==> src/rtl/cmp_phs_ctrl_if.sv <==
// Signal bundle between the comparator-clock phase sequencer, its requester and the MMCM.
// master = requester/MMCM side, slave = cmp_phs_ctrl.
interface cmp_phs_ctrl_if #(
  parameter int STEP_W = 11
);
  logic [4:0]        CMP_CLK_PHASE;
  logic              CMP_PHS_CHANGE;
  logic              CMP_PHS_JTAG_RST;
  logic              MMCM_LOCK;
  logic              PSDONE;
  logic              PSEN;
  logic              PSINCDEC;
  logic              MMCM_RST;
  logic              BUSY;
  logic [STEP_W-1:0] CMP_PHASE;
  logic [2:0]        CMP_PHS_STATE;
  logic              PHS_ERR;

  modport master (
    output CMP_CLK_PHASE, CMP_PHS_CHANGE, CMP_PHS_JTAG_RST, MMCM_LOCK, PSDONE,
    input  PSEN, PSINCDEC, MMCM_RST, BUSY, CMP_PHASE, CMP_PHS_STATE, PHS_ERR
  );

  modport slave (
    input  CMP_CLK_PHASE, CMP_PHS_CHANGE, CMP_PHS_JTAG_RST, MMCM_LOCK, PSDONE,
    output PSEN, PSINCDEC, MMCM_RST, BUSY, CMP_PHASE, CMP_PHS_STATE, PHS_ERR
  );
endinterface

==> src/rtl/cmp_phs_ctrl.sv <==
// Dynamic phase-shift sequencer for the comparator-clock MMCM: walks PSEN steps to code*STEPS_PER_CODE.
// Optional PSDONE watchdog enabled by defining CMP_PHS_TIMEOUT_EN.
module cmp_phs_ctrl #(
  parameter int STEP_W         = 11,
  parameter int STEPS_PER_CODE = 35,
  parameter int RST_CYCLES     = 4,
  parameter int TMO_CYCLES     = 255
) (
  input logic            CLK,
  input logic            RST_B,
  cmp_phs_ctrl_if.slave  bus
);

  localparam logic [2:0] IDLE      = 3'd0;
  localparam logic [2:0] CALC      = 3'd1;
  localparam logic [2:0] STEP      = 3'd2;
  localparam logic [2:0] WAIT_DONE = 3'd3;
  localparam logic [2:0] MRST      = 3'd4;
  localparam logic [2:0] WAIT_LOCK = 3'd5;

  localparam int RC_W = (RST_CYCLES > 1) ? $clog2(RST_CYCLES) : 1;

  if (RST_CYCLES < 1 || TMO_CYCLES < 2 || 31 * STEPS_PER_CODE > 2**STEP_W - 1) begin : g_param_chk
    $error("cmp_phs_ctrl: parameter set out of range");
  end

  logic [2:0]        state_q, state_d;
  logic [4:0]        code_q;
  logic              pend_q;
  logic              jtag_q;
  logic              incdec_q;
  logic [STEP_W-1:0] phase_q;
  logic [RC_W-1:0]   rst_cnt_q;
  logic [STEP_W-1:0] target;
  logic              jtag_pend;
  logic              lock;

  // Counter saturates: never below zero, never past the current target.
  function automatic logic [STEP_W-1:0] step_phase(input logic [STEP_W-1:0] ph,
                                                   input logic              inc,
                                                   input logic [STEP_W-1:0] tgt);
    if (inc) step_phase = (ph < tgt)  ? ph + 1'b1 : ph;
    else     step_phase = (ph != '0) ? ph - 1'b1 : ph;
  endfunction

  assign target    = STEP_W'(code_q) * STEP_W'(STEPS_PER_CODE);
  assign jtag_pend = jtag_q | bus.CMP_PHS_JTAG_RST;
  assign lock      = bus.MMCM_LOCK;

`ifdef CMP_PHS_TIMEOUT_EN
  localparam int TW = (TMO_CYCLES > 1) ? $clog2(TMO_CYCLES) : 1;
  logic [TW-1:0] tmo_cnt_q;
  logic          err_q;
  logic          tmo_hit;

  assign tmo_hit = (state_q == WAIT_DONE) && !bus.PSDONE && (tmo_cnt_q == TW'(TMO_CYCLES - 1));

  always_ff @(posedge CLK or negedge RST_B) begin
    if (!RST_B) begin
      tmo_cnt_q <= '0;
      err_q     <= 1'b0;
    end else begin
      tmo_cnt_q <= (state_q == WAIT_DONE && !bus.PSDONE) ? tmo_cnt_q + 1'b1 : '0;
      if (tmo_hit) err_q <= 1'b1;
    end
  end

  assign bus.PHS_ERR = err_q;
`else
  assign bus.PHS_ERR = 1'b0;
`endif

  always_comb begin
    state_d = state_q;
    case (state_q)
      IDLE: begin
        if (jtag_pend)             state_d = MRST;
        else if (pend_q && lock)   state_d = CALC;
      end
      CALC: begin
        if (jtag_pend)             state_d = MRST;
        else if (!lock)            state_d = WAIT_LOCK;
        else if (phase_q == target) state_d = IDLE;
        else                       state_d = STEP;
      end
      STEP:      state_d = lock ? WAIT_DONE : WAIT_LOCK;
      WAIT_DONE: begin
        // An issued PSEN is always seen through to PSDONE before a reset is honoured.
        if (bus.PSDONE)            state_d = jtag_pend ? MRST : CALC;
`ifdef CMP_PHS_TIMEOUT_EN
        else if (tmo_hit)          state_d = MRST;
`endif
      end
      MRST: begin
        if (rst_cnt_q == RC_W'(RST_CYCLES - 1)) state_d = WAIT_LOCK;
      end
      WAIT_LOCK: begin
        if (lock)                  state_d = (phase_q != target) ? CALC : IDLE;
      end
      default:                     state_d = IDLE;
    endcase
  end

  always_ff @(posedge CLK or negedge RST_B) begin
    if (!RST_B) begin
      state_q   <= IDLE;
      code_q    <= '0;
      pend_q    <= 1'b0;
      jtag_q    <= 1'b0;
      incdec_q  <= 1'b0;
      phase_q   <= '0;
      rst_cnt_q <= '0;
    end else begin
      state_q <= state_d;
      // CALC always evaluates the latest code, so entering it consumes the pending request.
      if (bus.CMP_PHS_CHANGE) begin
        code_q <= bus.CMP_CLK_PHASE;
        pend_q <= 1'b1;
      end else if (state_d == CALC) begin
        pend_q <= 1'b0;
      end
      if (bus.CMP_PHS_JTAG_RST)  jtag_q <= 1'b1;
      else if (state_q == MRST)  jtag_q <= 1'b0;
      if (state_q == CALC && state_d == STEP) incdec_q <= (target > phase_q);
      if (state_q == MRST)                          phase_q <= '0;
      else if (state_q == WAIT_DONE && bus.PSDONE)  phase_q <= step_phase(phase_q, incdec_q, target);
      rst_cnt_q <= (state_q == MRST) ? rst_cnt_q + 1'b1 : '0;
    end
  end

  assign bus.PSEN          = (state_q == STEP) && lock;
  assign bus.PSINCDEC      = incdec_q;
  assign bus.MMCM_RST      = (state_q == MRST);
  assign bus.BUSY          = (state_q != IDLE);
  assign bus.CMP_PHASE     = phase_q;
  assign bus.CMP_PHS_STATE = state_q;

endmodule

==> src/flat_wrapper.sv <==
// flat-port wrapper written by rule: the top's interface ports become plain ports
module cmp_phs_ctrl_flat 
#(
  parameter int STEP_W         = 11,
  parameter int STEPS_PER_CODE = 35,
  parameter int RST_CYCLES     = 4,
  parameter int TMO_CYCLES     = 255
)
  (CLK, RST_B, bus_CMP_CLK_PHASE, bus_CMP_PHS_CHANGE, bus_CMP_PHS_JTAG_RST, bus_MMCM_LOCK, bus_PSDONE, bus_PSEN, bus_PSINCDEC, bus_MMCM_RST, bus_BUSY, bus_CMP_PHASE, bus_CMP_PHS_STATE, bus_PHS_ERR);
  cmp_phs_ctrl_if #(.STEP_W(STEP_W)) bus_i ();
  input logic CLK;
  input logic RST_B;
  input wire logic [$bits(bus_i.CMP_CLK_PHASE)-1:0] bus_CMP_CLK_PHASE;
  input wire logic [$bits(bus_i.CMP_PHS_CHANGE)-1:0] bus_CMP_PHS_CHANGE;
  input wire logic [$bits(bus_i.CMP_PHS_JTAG_RST)-1:0] bus_CMP_PHS_JTAG_RST;
  input wire logic [$bits(bus_i.MMCM_LOCK)-1:0] bus_MMCM_LOCK;
  input wire logic [$bits(bus_i.PSDONE)-1:0] bus_PSDONE;
  output wire logic [$bits(bus_i.PSEN)-1:0] bus_PSEN;
  output wire logic [$bits(bus_i.PSINCDEC)-1:0] bus_PSINCDEC;
  output wire logic [$bits(bus_i.MMCM_RST)-1:0] bus_MMCM_RST;
  output wire logic [$bits(bus_i.BUSY)-1:0] bus_BUSY;
  output wire logic [$bits(bus_i.CMP_PHASE)-1:0] bus_CMP_PHASE;
  output wire logic [$bits(bus_i.CMP_PHS_STATE)-1:0] bus_CMP_PHS_STATE;
  output wire logic [$bits(bus_i.PHS_ERR)-1:0] bus_PHS_ERR;
  assign bus_i.CMP_CLK_PHASE = bus_CMP_CLK_PHASE;
  assign bus_i.CMP_PHS_CHANGE = bus_CMP_PHS_CHANGE;
  assign bus_i.CMP_PHS_JTAG_RST = bus_CMP_PHS_JTAG_RST;
  assign bus_i.MMCM_LOCK = bus_MMCM_LOCK;
  assign bus_i.PSDONE = bus_PSDONE;
  assign bus_PSEN = bus_i.PSEN;
  assign bus_PSINCDEC = bus_i.PSINCDEC;
  assign bus_MMCM_RST = bus_i.MMCM_RST;
  assign bus_BUSY = bus_i.BUSY;
  assign bus_CMP_PHASE = bus_i.CMP_PHASE;
  assign bus_CMP_PHS_STATE = bus_i.CMP_PHS_STATE;
  assign bus_PHS_ERR = bus_i.PHS_ERR;
  cmp_phs_ctrl #(.STEP_W(STEP_W), .STEPS_PER_CODE(STEPS_PER_CODE), .RST_CYCLES(RST_CYCLES), .TMO_CYCLES(TMO_CYCLES)) u_core (.CLK(CLK), .RST_B(RST_B), .bus(bus_i));
endmodule
==> config.mk <==
export PLATFORM = ihp-sg13g2
export DESIGN_NAME = cmp_phs_ctrl_flat
export DESIGN_NICKNAME = d
export VERILOG_FILES = /design/src/rtl/cmp_phs_ctrl_if.sv /design/src/rtl/cmp_phs_ctrl.sv /design/src/flat_wrapper.sv
export SDC_FILE = /design/constraint.sdc
export NUM_CORES = 1
export LEC_CHECK = 0
export BUFFER_PORTS_ARGS = -buffer_cell sg13g2_buf_2
export CAP_MARGIN = 10
export CORE_MARGIN = 20
export CORE_UTILIZATION = 24
export CTS_CLUSTER_SIZE = 5
export DETAILED_ROUTE_END_ITERATION = 12
export PLACE_DENSITY = 0.48
export SETUP_SLACK_MARGIN = 0.4
export SLEW_MARGIN = 25
export SYNTH_ARGS = -nofsm -noshare
export SYNTH_HDL_FRONTEND = slang
export SYNTH_SLANG_ARGS = --single-unit
==> constraint.sdc <==
create_clock -name CLK -period 2.4 [get_ports CLK]
set_clock_uncertainty 0.05 [all_clocks]
set_input_delay 0.36 -clock CLK [delete_from_list [all_inputs] [get_ports CLK]]
set_output_delay 0.36 -clock CLK [all_outputs]
set_load 0.02 [all_outputs]
[Word level (Yosys, flattened, before mapping)]
Index checks and enable logic that the tools add are counted.
Storage, ports and cells
  word-level logic and storage cells: 59
  bits of input ports: 11
  register bits: 24
Cells by class
  reductions and logical operators: 12
  eq/ne operators: 11
  magnitude comparators: 2
  multiply operators: 1
  bitwise operators: 1
  multiplexer cells: 22
  add/sub/neg operators: 3
Operator list (number)
  $mux 11: 5
  $mux 3: 9
  $pmux 3 s6: 1
  $add 11x1->11 const B: 1
  $eq 11x11->1: 1
  $gt 11x11->1: 1
  $lt 11x11->1: 1
  $mul 5x6->11 const B: 1
  $ne 11x11->1: 1
  $reduce_bool 11->1: 1
  $sub 11x1->11 const B: 1
  $eq 3x2->1 const B: 3
  $eq 3x1->1 const B: 2
  $eq 3x3->1 const B: 2
  $reduce_bool 2->1: 3
  $reduce_bool 3->1: 2
  $mux 1: 5
  $logic_and 1x1->1: 4
  $mux 2: 2
  $logic_not 3->1: 1
  $ne 3x3->1 const B: 1
  $reduce_and 3->1: 1
  $add 2x1->2 const B: 1
  $eq 2x2->1 const B: 1
  $or 1x1->1: 1

[Longest topological paths before layout]
Gate-level depths: netlist (run 1).
  depth in word-level cells: 9
  mapped depth: 11
  gate-level depth less buffers: 9

[Least setup slack after synthesis (run 1)]
Ideal clock, no wire load.
  kind: register to register
  start: register u_core.code_q[2]
  end: register u_core.phase_q[0] (netlist: u_core.bus.CMP_PHASE[0])
  data arrival time: 1.462 ns
  clock period less this slack: 1.634 ns
  required time: 2.228 ns
  buffers on the path: 1
  slack: 0.766 ns
  library setup time: 0.122 ns
  stages on the path, launching flop included: 11
  cell sequence: dfrbpq_1 buf_8 and2_1 a22oi_1 mux2_1 nor4_2 nand4_1 o21ai_1 a21oi_2 o21ai_1 mux2_1
On the way
  word-level cells in the longest chain between the ends: 4
Ends and longest elaborated chain
  start, declared: line cmp_phs_ctrl.sv:28  | logic [4:0] code_q;
  start signal, assigned: line cmp_phs_ctrl.sv:117  | code_q <= bus.CMP_CLK_PHASE;
  $mul 5x6->11: line cmp_phs_ctrl.sv:46  | assign target = STEP_W'(code_q) * STEP_W'(STEPS_PER_CODE);
  $lt 11x11->1: line cmp_phs_ctrl.sv:42  | if (inc) step_phase = (ph < tgt) ? ph + 1'b1 : ph;
  $ne 3x3->1 (no source line)
  $reduce_and 3->1 (no source line)
  end signal, assigned: line cmp_phs_ctrl.sv:126  | else if (state_q == WAIT_DONE && bus.PSDONE) phase_q <= step_phase(phase_q, incdec_q, target);
  end, declared: line cmp_phs_ctrl.sv:32  | logic [STEP_W-1:0] phase_q;
No other way between the ends.
A chain may end at the register's enable or synchronous reset.

[Final worst setup path (run 1)]
  start: register u_core.code_q[0]
  end: register u_core.phase_q[5] (netlist: u_core.bus.CMP_PHASE[5])
Same word-level chain as after synthesis.

==> results.yml, run 1 <==
outcome:
  status: "finished clean"
yosys:
  synth_area_per_cell_sq_um: 12.7
  syn_inst: 323
  syn-num-nets: 334
  ys_seq_area_share_pct: 28.7
  netlist_area_sq_um: 4100
  synth.ff_latch_count: 24
  ys_types: 35
  synth_warnings: 1
  ys.flop_type: "dfrbpq_1"
drt:
  via_count: 2434
  finalWirelength_um: 9890
  drtIter0Drc: 145
  wl_metal2_um: 5080
  drt_first_pass_iters: 4
  wl_per_cell_um: 25.6
  wl_metal3_um: 4620
  dr_wl_metal4_um: 192
  detail_route.vias_per_cell: 6.31
  final_antenna_net_count: 0
  drcViolationCount: 0
sta:
  fin_crit_sh_pct: 78.8
  tns_ps: 0
  setup_viol: 0
  rsz0062_at_grt: "no"
  drv_fanout: 0
  slew_violations: 0
  fmax_ghz: 0.529
  final_hold_viol_count: 0
  slew_headroom_pct: 87.9
  fin_crit_ps: 1890
  worst_pin_slew_ps: 303
final_layout:
  stdcell_count: 386
  antenna_cells: 0
  syn_to_final_growth_pct: 12.9
  mostFrequentLayoutCells: "buf_1 (40), nor2_1 (38), o21ai_1 (36)"
  final_util_pct: 28.5
  drive_above_1_share_pct: 15.5
  layout.nets: 399
  nFillCells: 1165
  final_common_cell: "buf_1"
global_route:
  antenna_found_initial: 0
  grt.total_usage_pct: 4.67
  grt_overflow: 0
  grt_pass1_wl_um: 15600
  grt_pass1_vias: 2452
  grt_max_degree: 9
floorplan:
  boundaryPins: 30
  fp-row-count: 33
  die_area_sq_um: 29200
  die_y_um: 171
  core_sq_um: 16300
  chipWidth_um: 171
  nWellTaps: 0
  start_util_pct: 25.2
setup_path:
  critPathCapture: "u_core.bus.CMP_PHASE[5]"
  cp_data_required_time_ps: 2430
  worst-path-max-fanout: 7
  worstPathCellList: "buf_2, a21oi_1, o21ai_1, buf_1, and2_1, a22oi_1, nand3_1, o21ai_1, buf_1, buf_1, a21o_2, o21ai_1, mux2_1"
  worstReg2RegStart: "u_core.code_q[0]"
  critPathArrivalTime_ps: 1920
  critPathMaxStageDelay_ps: 230
  slowest_stage: "dfrbpq_2"
  worst_r2r_path_depth: 13
  cp-start-kind: "flip-flop"
  crit_type: "reg2reg"
  rr_endpoint: "u_core.bus.CMP_PHASE[5]"
  r2r_setup_slack_ps: 510
  end_kind: "flip-flop"
  startpoint: "u_core.code_q[0]"
place:
  dp_cells: 365
  numPortBuffers: 28
  dp_hpwl_um: 7820
  gp_congestion: 0.476
pwr:
  power_density_nw_per_um2: 276
  power_leakage_nw: 735
  vdd_ir_drop_max_v: 0.00185
clocking:
  clock-sinks: 24
  cts_hold_buf: 0
  tritoncts: "done"
  cts_root_buf: "buf_4"
  cts_buffer_depth: 2
  path_clk_slew_ps: 60
  htreeDepth: 2
  worstSkewPairLatency_ps: 200
  cts_buffers: 5
run:
  drv_cap: 0
min_path:
  hold_class: "reg2reg"
  hold_start: "u_core.rst_cnt_q[0]"
==> what timing repair did <==
item | CTS | global route
setup endpoints to repair | 5 | 12
setup buffers | 2 | 14
endpoints found under the hold margin | 0 | 0
resized for setup | 4 | 15
pin swaps | 2 | 10
==> cell families (layout without fill, tap and decap cells) <==
logic type / Yosys count / in the layout / share of synthesized area [%]
simple gates: 153 / 153 / 33.6
compound gates: 86 / 86 / 21.5
buf+inv: 39 / 102 / 7.83
flops: 24 / 24 / 28.7
mux: 13 / 13 / 5.75
xor+xnor: 7 / 7 / 2.48
other cells: 1 / 1 / 0.177
==> where the power goes <==
part           total [mW]  internal [mW]  switching [mW]
combinational       0.465          0.185           0.280
clock               0.172         0.0772          0.0943
sequential          0.643          0.609          0.0342
total                1.28          0.871           0.409
==> sequential cells by signal (all words and copies together), names as in the netlist <==
signal and flops:
u_core.bus.CMP_PHASE 11, u_core.bus.CMP_PHS_STATE 3, u_core.bus.PSINCDEC 1, u_core.code_q 5
u_core.jtag_q 1, u_core.pend_q 1, u_core.rst_cnt_q 2
==> synthesized netlist by cell type, types with 7 or more instances <==
master | number | area, sq um
nand2b_1 | 10 | 90.7
nor3_1 | 18 | 163
nand2_1 | 20 | 145
a21oi_1 | 20 | 181
o21ai_1 | 36 | 327
and2_1 | 9 | 81.6
a21o_1 | 7 | 88.9
nand3_1 | 18 | 163
a22oi_1 | 13 | 141
inv_1 | 17 | 92.5
nor2b_1 | 12 | 109
dfrbpq_1 | 24 | 1180
buf_1 | 12 | 87.1
nor2_1 | 39 | 283
mux2_1 | 13 | 236
==> per-stage QoR <==
step | setup slack (ps) | instance area [sq um] | power (mW) | hold slack, ps
global route | 376 | 4630 | 1.37 | 250
global placement | 411 | 4390 | 1.10 | 207
detailed placement | 356 | 4390 | 1.10 | 215
CTS | 410 | 4490 | 1.27 | 230
floorplan | 766 | 4100 | 0.964 | 197
finish | 510 | 4630 | 1.28 | 226
==> worst max-delay path: cells and delay by family (launching register included) <==
kind | cells | cell delay, ps
compound gates | 6 | 770
simple gates | 2 | 160
mux | 1 | 180
buf+inv | 4 | 370
flops | 1 | 230
==> per-layer routing <==
metal / GRT usage, % / share of wire (%)
Metal5: 0 / 0
Metal4: 0.0945 / 1.9
Metal3: 7.89 / 47
Metal2: 11.0 / 51
==> area by class of cell <==
| cell class | count | area (sq um) | share of cell area [%] |
|---|---|---|---|
| Multi-Input combinational cell | 259 | 2610 | 56.3 |
| Sequential cell | 24 | 1180 | 25.6 |
| Timing Repair Buffer | 78 | 651 | 14.1 |
| Inverter | 19 | 107 | 2.31 |
| Clock buffer | 5 | 72.6 | 1.57 |
| Tie cell | 1 | 7.26 | 0.157 |
==> worst min-delay path by stage <==
stage	to	slack (ps)	cells after the start
6_report	u_core.rst_cnt_q[0]	230	1
4_1_cts	u_core.rst_cnt_q[0]	230	1
2_1_floorplan	u_core.rst_cnt_q[0]	200	1
3_5_place_dp	u_core.rst_cnt_q[0]	220	1
5_1_grt	u_core.rst_cnt_q[0]	250	1
3_3_place_gp	u_core.rst_cnt_q[0]	210	1
Note: power is estimated with default switching activity, not from simulation.
==> run 2: changes to the inputs <==
Settings changed: ABC_AREA set to 1, PLACE_DENSITY 0.48 to 0.5.
Clock period 2.4 ns to 1.6 ns, I/O delays scaled along.
==> results.yml, run 2 <==
pwr:
  power_leakage_nw: 607
  power_density_nw_per_um2: 417
  vdd_ir_drop_max_v: 0.0113
yosys:
  ys_types: 30
  synth_area_per_cell_sq_um: 12.0
  syn-num-nets: 311
  netlist_area_sq_um: 3590
  synth_area_leaders: "dfrbpq_1 (33%), nand2_1 (14%), nand3_1 (8.9%)"
  synth_common_cells: "nand2_1 (71), nand3_1 (35), inv_1 (34)"
  synth_top_cell_area_share_pct: 32.8
  syn_inst: 300
  synth_warnings: 1
  yosysTopAreaCell: "dfrbpq_1"
  ys.flop_type: "dfrbpq_1"
  synth.ff_latch_count: 24
  ys_seq_area_share_pct: 32.8
  post-synth-top-count-cell: "nand2_1"
setup_path:
  startpoint: "u_core.code_q[3]"
  r2r_setup_slack_ps: -300
  cp-start-kind: "flip-flop"
  end_kind: "flip-flop"
  critPathArrivalTime_ps: 1930
  worst-path-max-fanout: 5
  crit_type: "reg2reg"
  cp_data_required_time_ps: 1630
  worstReg2RegStart: "u_core.code_q[3]"
  worst_r2r_path_depth: 23
  rr_endpoint: "u_core.bus.CMP_PHASE[3]"
  critPathCapture: "u_core.bus.CMP_PHASE[3]"
clocking:
  cts_buffer_depth: 2
  path_clk_slew_ps: 50
  htreeDepth: 2
  clock-sinks: 24
  tritoncts: "done"
  cts_root_buf: "buf_4"
  worstSkewPairLatency_ps: 200
  cts_buffers: 5
outcome:
  status: "finished with violations"
  failed_checks: "setup timing"
drt:
  final_antenna_net_count: 0
  wl_per_cell_um: 20.1
  drcViolationCount: 0
  drt_first_pass_iters: 4
  drtIter0Drc: 117
  via_count: 2265
  finalWirelength_um: 8430
  detail_route.vias_per_cell: 5.39
place:
  dp_cells: 402
  numPortBuffers: 28
  dp_hpwl_um: 6860
  dpl_cell_area_sq_um: 4420
  gp_congestion: 0.504
sta:
  fin_ws_ps: -304
  fin_crit_sh_pct: 119
  drv_fanout: 0
  rsz0062_at_grt: "yes"
  fmax_ghz: 0.525
  tns_ps: -3610
  whs_ps: 154
  setup_viol: 15
  slew_headroom_pct: 87.4
  slew_violations: 0
  fin_crit_ps: 1900
  worst_pin_slew_ps: 316
  final_hold_viol_count: 0
final_layout:
  syn_to_final_growth_pct: 31.2
  stdcell_count: 420
  final_util_pct: 32.9
  multi_input_area_sq_um: 2180
  seq_area_sq_um: 1190
  final_common_cell: "buf_1"
  antenna_cells: 0
  nFillCells: 1020
  mostFrequentLayoutCells: "buf_1 (85), nand2_1 (60), nand3_1 (35)"
  finalInstanceArea_sq_um: 4700
  largest_reg_flops: 11
  layout.nets: 431
  drive_above_1_share_pct: 21.2
global_route:
  grt_overflow: 0
  grt_pass1_vias: 2236
  grt_pass1_wl_um: 13400
  grt.total_usage_pct: 4.43
  grt_max_degree: 9
  antenna_found_initial: 0
floorplan:
  nWellTaps: 0
  boundaryPins: 30
  start_util_pct: 25.1
  fp-row-count: 31
  core_sq_um: 14300
  die_area_sq_um: 26300
  chipWidth_um: 162
  die_y_um: 162
run:
  drv_cap: 0
min_path:
  hold_class: "in2reg"
[run 2: cell types whose count changed in the layout (fill, tap and decap cells not counted), sizes merged, moves of 10 or more]
| cell | change |
|---|---|
| a22oi | -11 |
| buf | +45 |
| a21oi | -14 |
| inv | +16 |
| mux2 | -13 |
| nand3 | +17 |
| o21ai | -17 |
| nand2 | +60 |
| nor3 | -11 |
| xnor2 | +10 |
[run 2: how the worst min path moves through the flow]
| stage | start | cells past startpoint | endpoint | slack, ps |
|---|---|---|---|---|
| after floorplan | u_core.rst_cnt_q[0] | 1 | u_core.rst_cnt_q[0] | 200 |
| after global placement | u_core.rst_cnt_q[0] | 1 | u_core.rst_cnt_q[0] | 210 |
| after detailed placement | u_core.rst_cnt_q[0] | 1 | u_core.rst_cnt_q[0] | 210 |
| after CTS | bus_CMP_PHS_JTAG_RST | 2 | u_core.jtag_q | 140 |
| after global routing | bus_CMP_PHS_JTAG_RST | 2 | u_core.jtag_q | 140 |
| final | bus_CMP_PHS_JTAG_RST | 2 | u_core.jtag_q | 150 |
[run 2: report_power, final]
group | total, mW | switching (mW) | internal, mW
logic | 0.734 | 0.423 | 0.311
clock network | 0.273 | 0.143 | 0.130
registers | 0.954 | 0.0434 | 0.910
total | 1.96 | 0.609 | 1.35
[run 2: worst max-delay path: stages, from the launching register on]
cell and delay, ps:
dfrbpq_2 210, inv_2 50, nand3_1 110, buf_1 100
buf_1 70, nand2_2 40, inv_1 30, o21ai_1 120
xnor2_1 100, nor2_2 70, nand2_1 60, nand2_1 50
nand3_1 90, nand2_1 60, nand2_2 50, nand2_2 30
nand2_2 50, nand2_2 40, nand2_2 60, nand2_2 50
nand2_2 100, buf_8 110, nand3_1 40, nand2_1 60
[run 2: cell families (layout without fill, tap and decap cells)]
logic type	Yosys count	count (layout)	share of synthesized area, %
other	1	1	0.202
xor gates and xnor gates	18	18	7.28
DFF	24	24	32.8
AOI/OAI and AO/OA	34	34	9.05
and+or+nand+nor	180	180	42.3
buffers and inverters	43	163	8.35
[run 2: routing by layer]
metal | vias to the layer above | global-route usage (%) | part of all wire [%] | wire [um]
Metal1 | 1227 | - | - | -
Metal2 | 990 | 10.7 | 51 | 4330
Metal3 | 48 | 7.37 | 45 | 3810
Metal4 | 0 | 0 | 3.4 | 287
Metal5 | - | 0 | 0 | 0
[run 2: repair_timing]
action                                  CTS  global route
resized for setup                        17            10
setup buffers                             2             9
hold buffers                              0             0
pin swaps                                 6             7
hold endpoints to repair                  0             0
endpoints found under the setup margin   16            17
[run 2: per-stage QoR]
stage	setup WS (ps)	power [mW]
after detailed placement	-310	1.66
after global placement	-258	1.64
after CTS	-247	1.96
final	-304	1.96
after floorplan	-53.6	1.42
after global routing	-490	2.08
[run 2: cell type report]
class                   instances  area share [%]
multi-input cells             232            46.3
flip-flops and latches         24            25.2
repair buffers                121            22.2
inverters                      35            4.24
clock buffers                   7            1.85
tie cells                       1           0.154
==> run 3: changes to the inputs <==
Settings changed: ABC_AREA 1 to not set, PLACE_DENSITY 0.5 to not set.
==> results.yml, run 3 (synthesis results as in run 1) <==
drt:
  wl_per_cell_um: 22.6
  finalWirelength_um: 10100
  detail_route.vias_per_cell: 6.10
  drcViolationCount: 0
  drtIter0Drc: 135
  wl_metal3_um: 4250
  drt_first_pass_iters: 4
  via_count: 2715
  final_antenna_net_count: 0
  dr_wl_metal4_um: 416
  wl_metal2_um: 5400
sta:
  setup_viol: 15
  fmax_ghz: 0.560
  rsz0062_at_grt: "yes"
  fin_crit_ps: 1790
  drv_fanout: 0
  fin_crit_sh_pct: 112
  fin_ws_ps: -187
  final_hold_viol_count: 0
  slew_violations: 0
  worst_pin_slew_ps: 312
  slew_headroom_pct: 87.5
setup_path:
  critPathTopFamily: "compound AO/OA/AOI/OAI gates"
  worst-path-buf-inv: 2
  cp_data_required_time_ps: 1640
  critPathArrivalTime_ps: 1820
  crit_type: "reg2reg"
  slowest_stage: "dfrbpq_2"
  end_kind: "flip-flop"
  worstReg2RegStart: "u_core.code_q[1]"
  r2r_setup_slack_ps: -190
  rr_endpoint: "u_core.bus.CMP_PHASE[0]"
  worstPathCellList: "buf_1, and3_2, mux2_1, xnor2_1, a21oi_2, nand4_1, o21ai_1, a21oi_2, buf_4, o21ai_1, mux2_1"
  critPathMaxStageDelay_ps: 240
  worst_r2r_path_depth: 11
  worst-path-max-fanout: 6
  cp-start-kind: "flip-flop"
clocking:
  clock-sinks: 24
  cts_root_buf: "buf_4"
  path_clk_slew_ps: 60
  cts_hold_buf: 0
  worstSkewPairLatency_ps: 200
  cts_buffers: 5
  cts_buffer_depth: 2
  htreeDepth: 2
  tritoncts: "done"
floorplan:
  boundaryPins: 30
  core_sq_um: 16300
  fp-row-count: 33
  start_util_pct: 25.2
  chipWidth_um: 171
  die_y_um: 171
  die_area_sq_um: 29200
  nWellTaps: 0
min_path:
  hold_class: "in2reg"
  hold_depth: 3
  worstHoldEndpoint: "u_core.code_q[0]"
  hold_start: "bus_CMP_CLK_PHASE[0]"
pwr:
  power_leakage_nw: 711
  vdd_ir_drop_max_v: 0.00407
  power_density_nw_per_um2: 399
  p_total_mw: 2.08
final_layout:
  antenna_cells: 0
  drive_above_1_share_pct: 18.7
  finalInstanceArea_sq_um: 5210
  stdcell_count: 445
  mostFrequentLayoutCells: "buf_1 (88), buf_2 (40), nor2_1 (39)"
  final_common_cell: "buf_1"
  largest_reg_flops: 11
  layout.nets: 455
  syn_to_final_growth_pct: 27.0
  nFillCells: 1123
place:
  numPortBuffers: 28
  gp_congestion: 0.467
  dp_hpwl_um: 7940
  dp_cells: 425
  dpl_cell_area_sq_um: 4920
  place_ws_ps: -176
global_route:
  grt_max_degree: 9
  grt_pass1_vias: 2643
  grt.total_usage_pct: 4.72
  grt_pass1_wl_um: 16100
  antenna_found_initial: 0
  grt_overflow: 0
run:
  drv_cap: 0
outcome:
  status: "finished with violations"
  failed_checks: "setup timing"
run 3: worst max-delay path by stage:
stage / slack (ps) / startpoint / depth (start not counted) / to
after detailed placement: -180 / u_core.code_q[3] / 11 / u_core.bus.CMP_PHASE[0]
after floorplan: -3 / u_core.code_q[2] / 10 / u_core.bus.CMP_PHASE[0]
after global placement: -160 / u_core.code_q[2] / 11 / u_core.bus.CMP_PHASE[7]
after global routing: -310 / u_core.code_q[1] / 12 / u_core.bus.CMP_PHASE[0]
after CTS: -150 / u_core.code_q[1] / 11 / u_core.bus.CMP_PHASE[0]
final: -190 / u_core.code_q[1] / 11 / u_core.bus.CMP_PHASE[0]
run 3: worst min-delay path, delay by kind of cell:
family	cells	cell delay [ps]
simple gates	1	30
compound gates	1	40
buf+inv	1	60
run 3: power by group:
part	switching, mW	total (mW)	internal, mW
Clock	0.159	0.297	0.137
Combinational	0.434	0.806	0.372
Sequential	0.0631	0.978	0.915
Total	0.657	2.08	1.42
run 3: final cells by class:
cell class                 instances  area, sq um  area share, %
multi-input combinational        259         2660           51.0
sequential                        24         1190           22.8
timing repair buffer             134         1160           22.2
inverter                          19          109           2.09
clock buffer                       8         94.3           1.81
tie                                1         7.26          0.139
run 3: metrics by stage:
step	setup TNS (ps)	util (%)	hold slack [ps]
3_3_place_gp	-1580	30.2	206
2_1_floorplan	-3.44	-	197
5_1_grt	-3710	32.0	137
3_5_place_dp	-1650	30.2	215
6_report	-1960	32.0	152
4_1_cts	-1510	31.3	142
run 3: layer usage:
metal / GRT usage, % / up-vias / share of wire [%]
Metal3: 7.09 / 78 / 42
Metal1: - / 1409 / -
Metal5: 0 / - / 0
Metal4: 0 / 0 / 4.1
Metal2: 12.4 / 1228 / 54
run 3: repair_timing:
item | 4_1_cts | 5_1_grt
endpoints found under the hold margin | 0 | 0
setup buffers | 4 | 8
endpoints found under the setup margin | 17 | 17
pin swaps | 10 | 10
resized for setup | 13 | 12
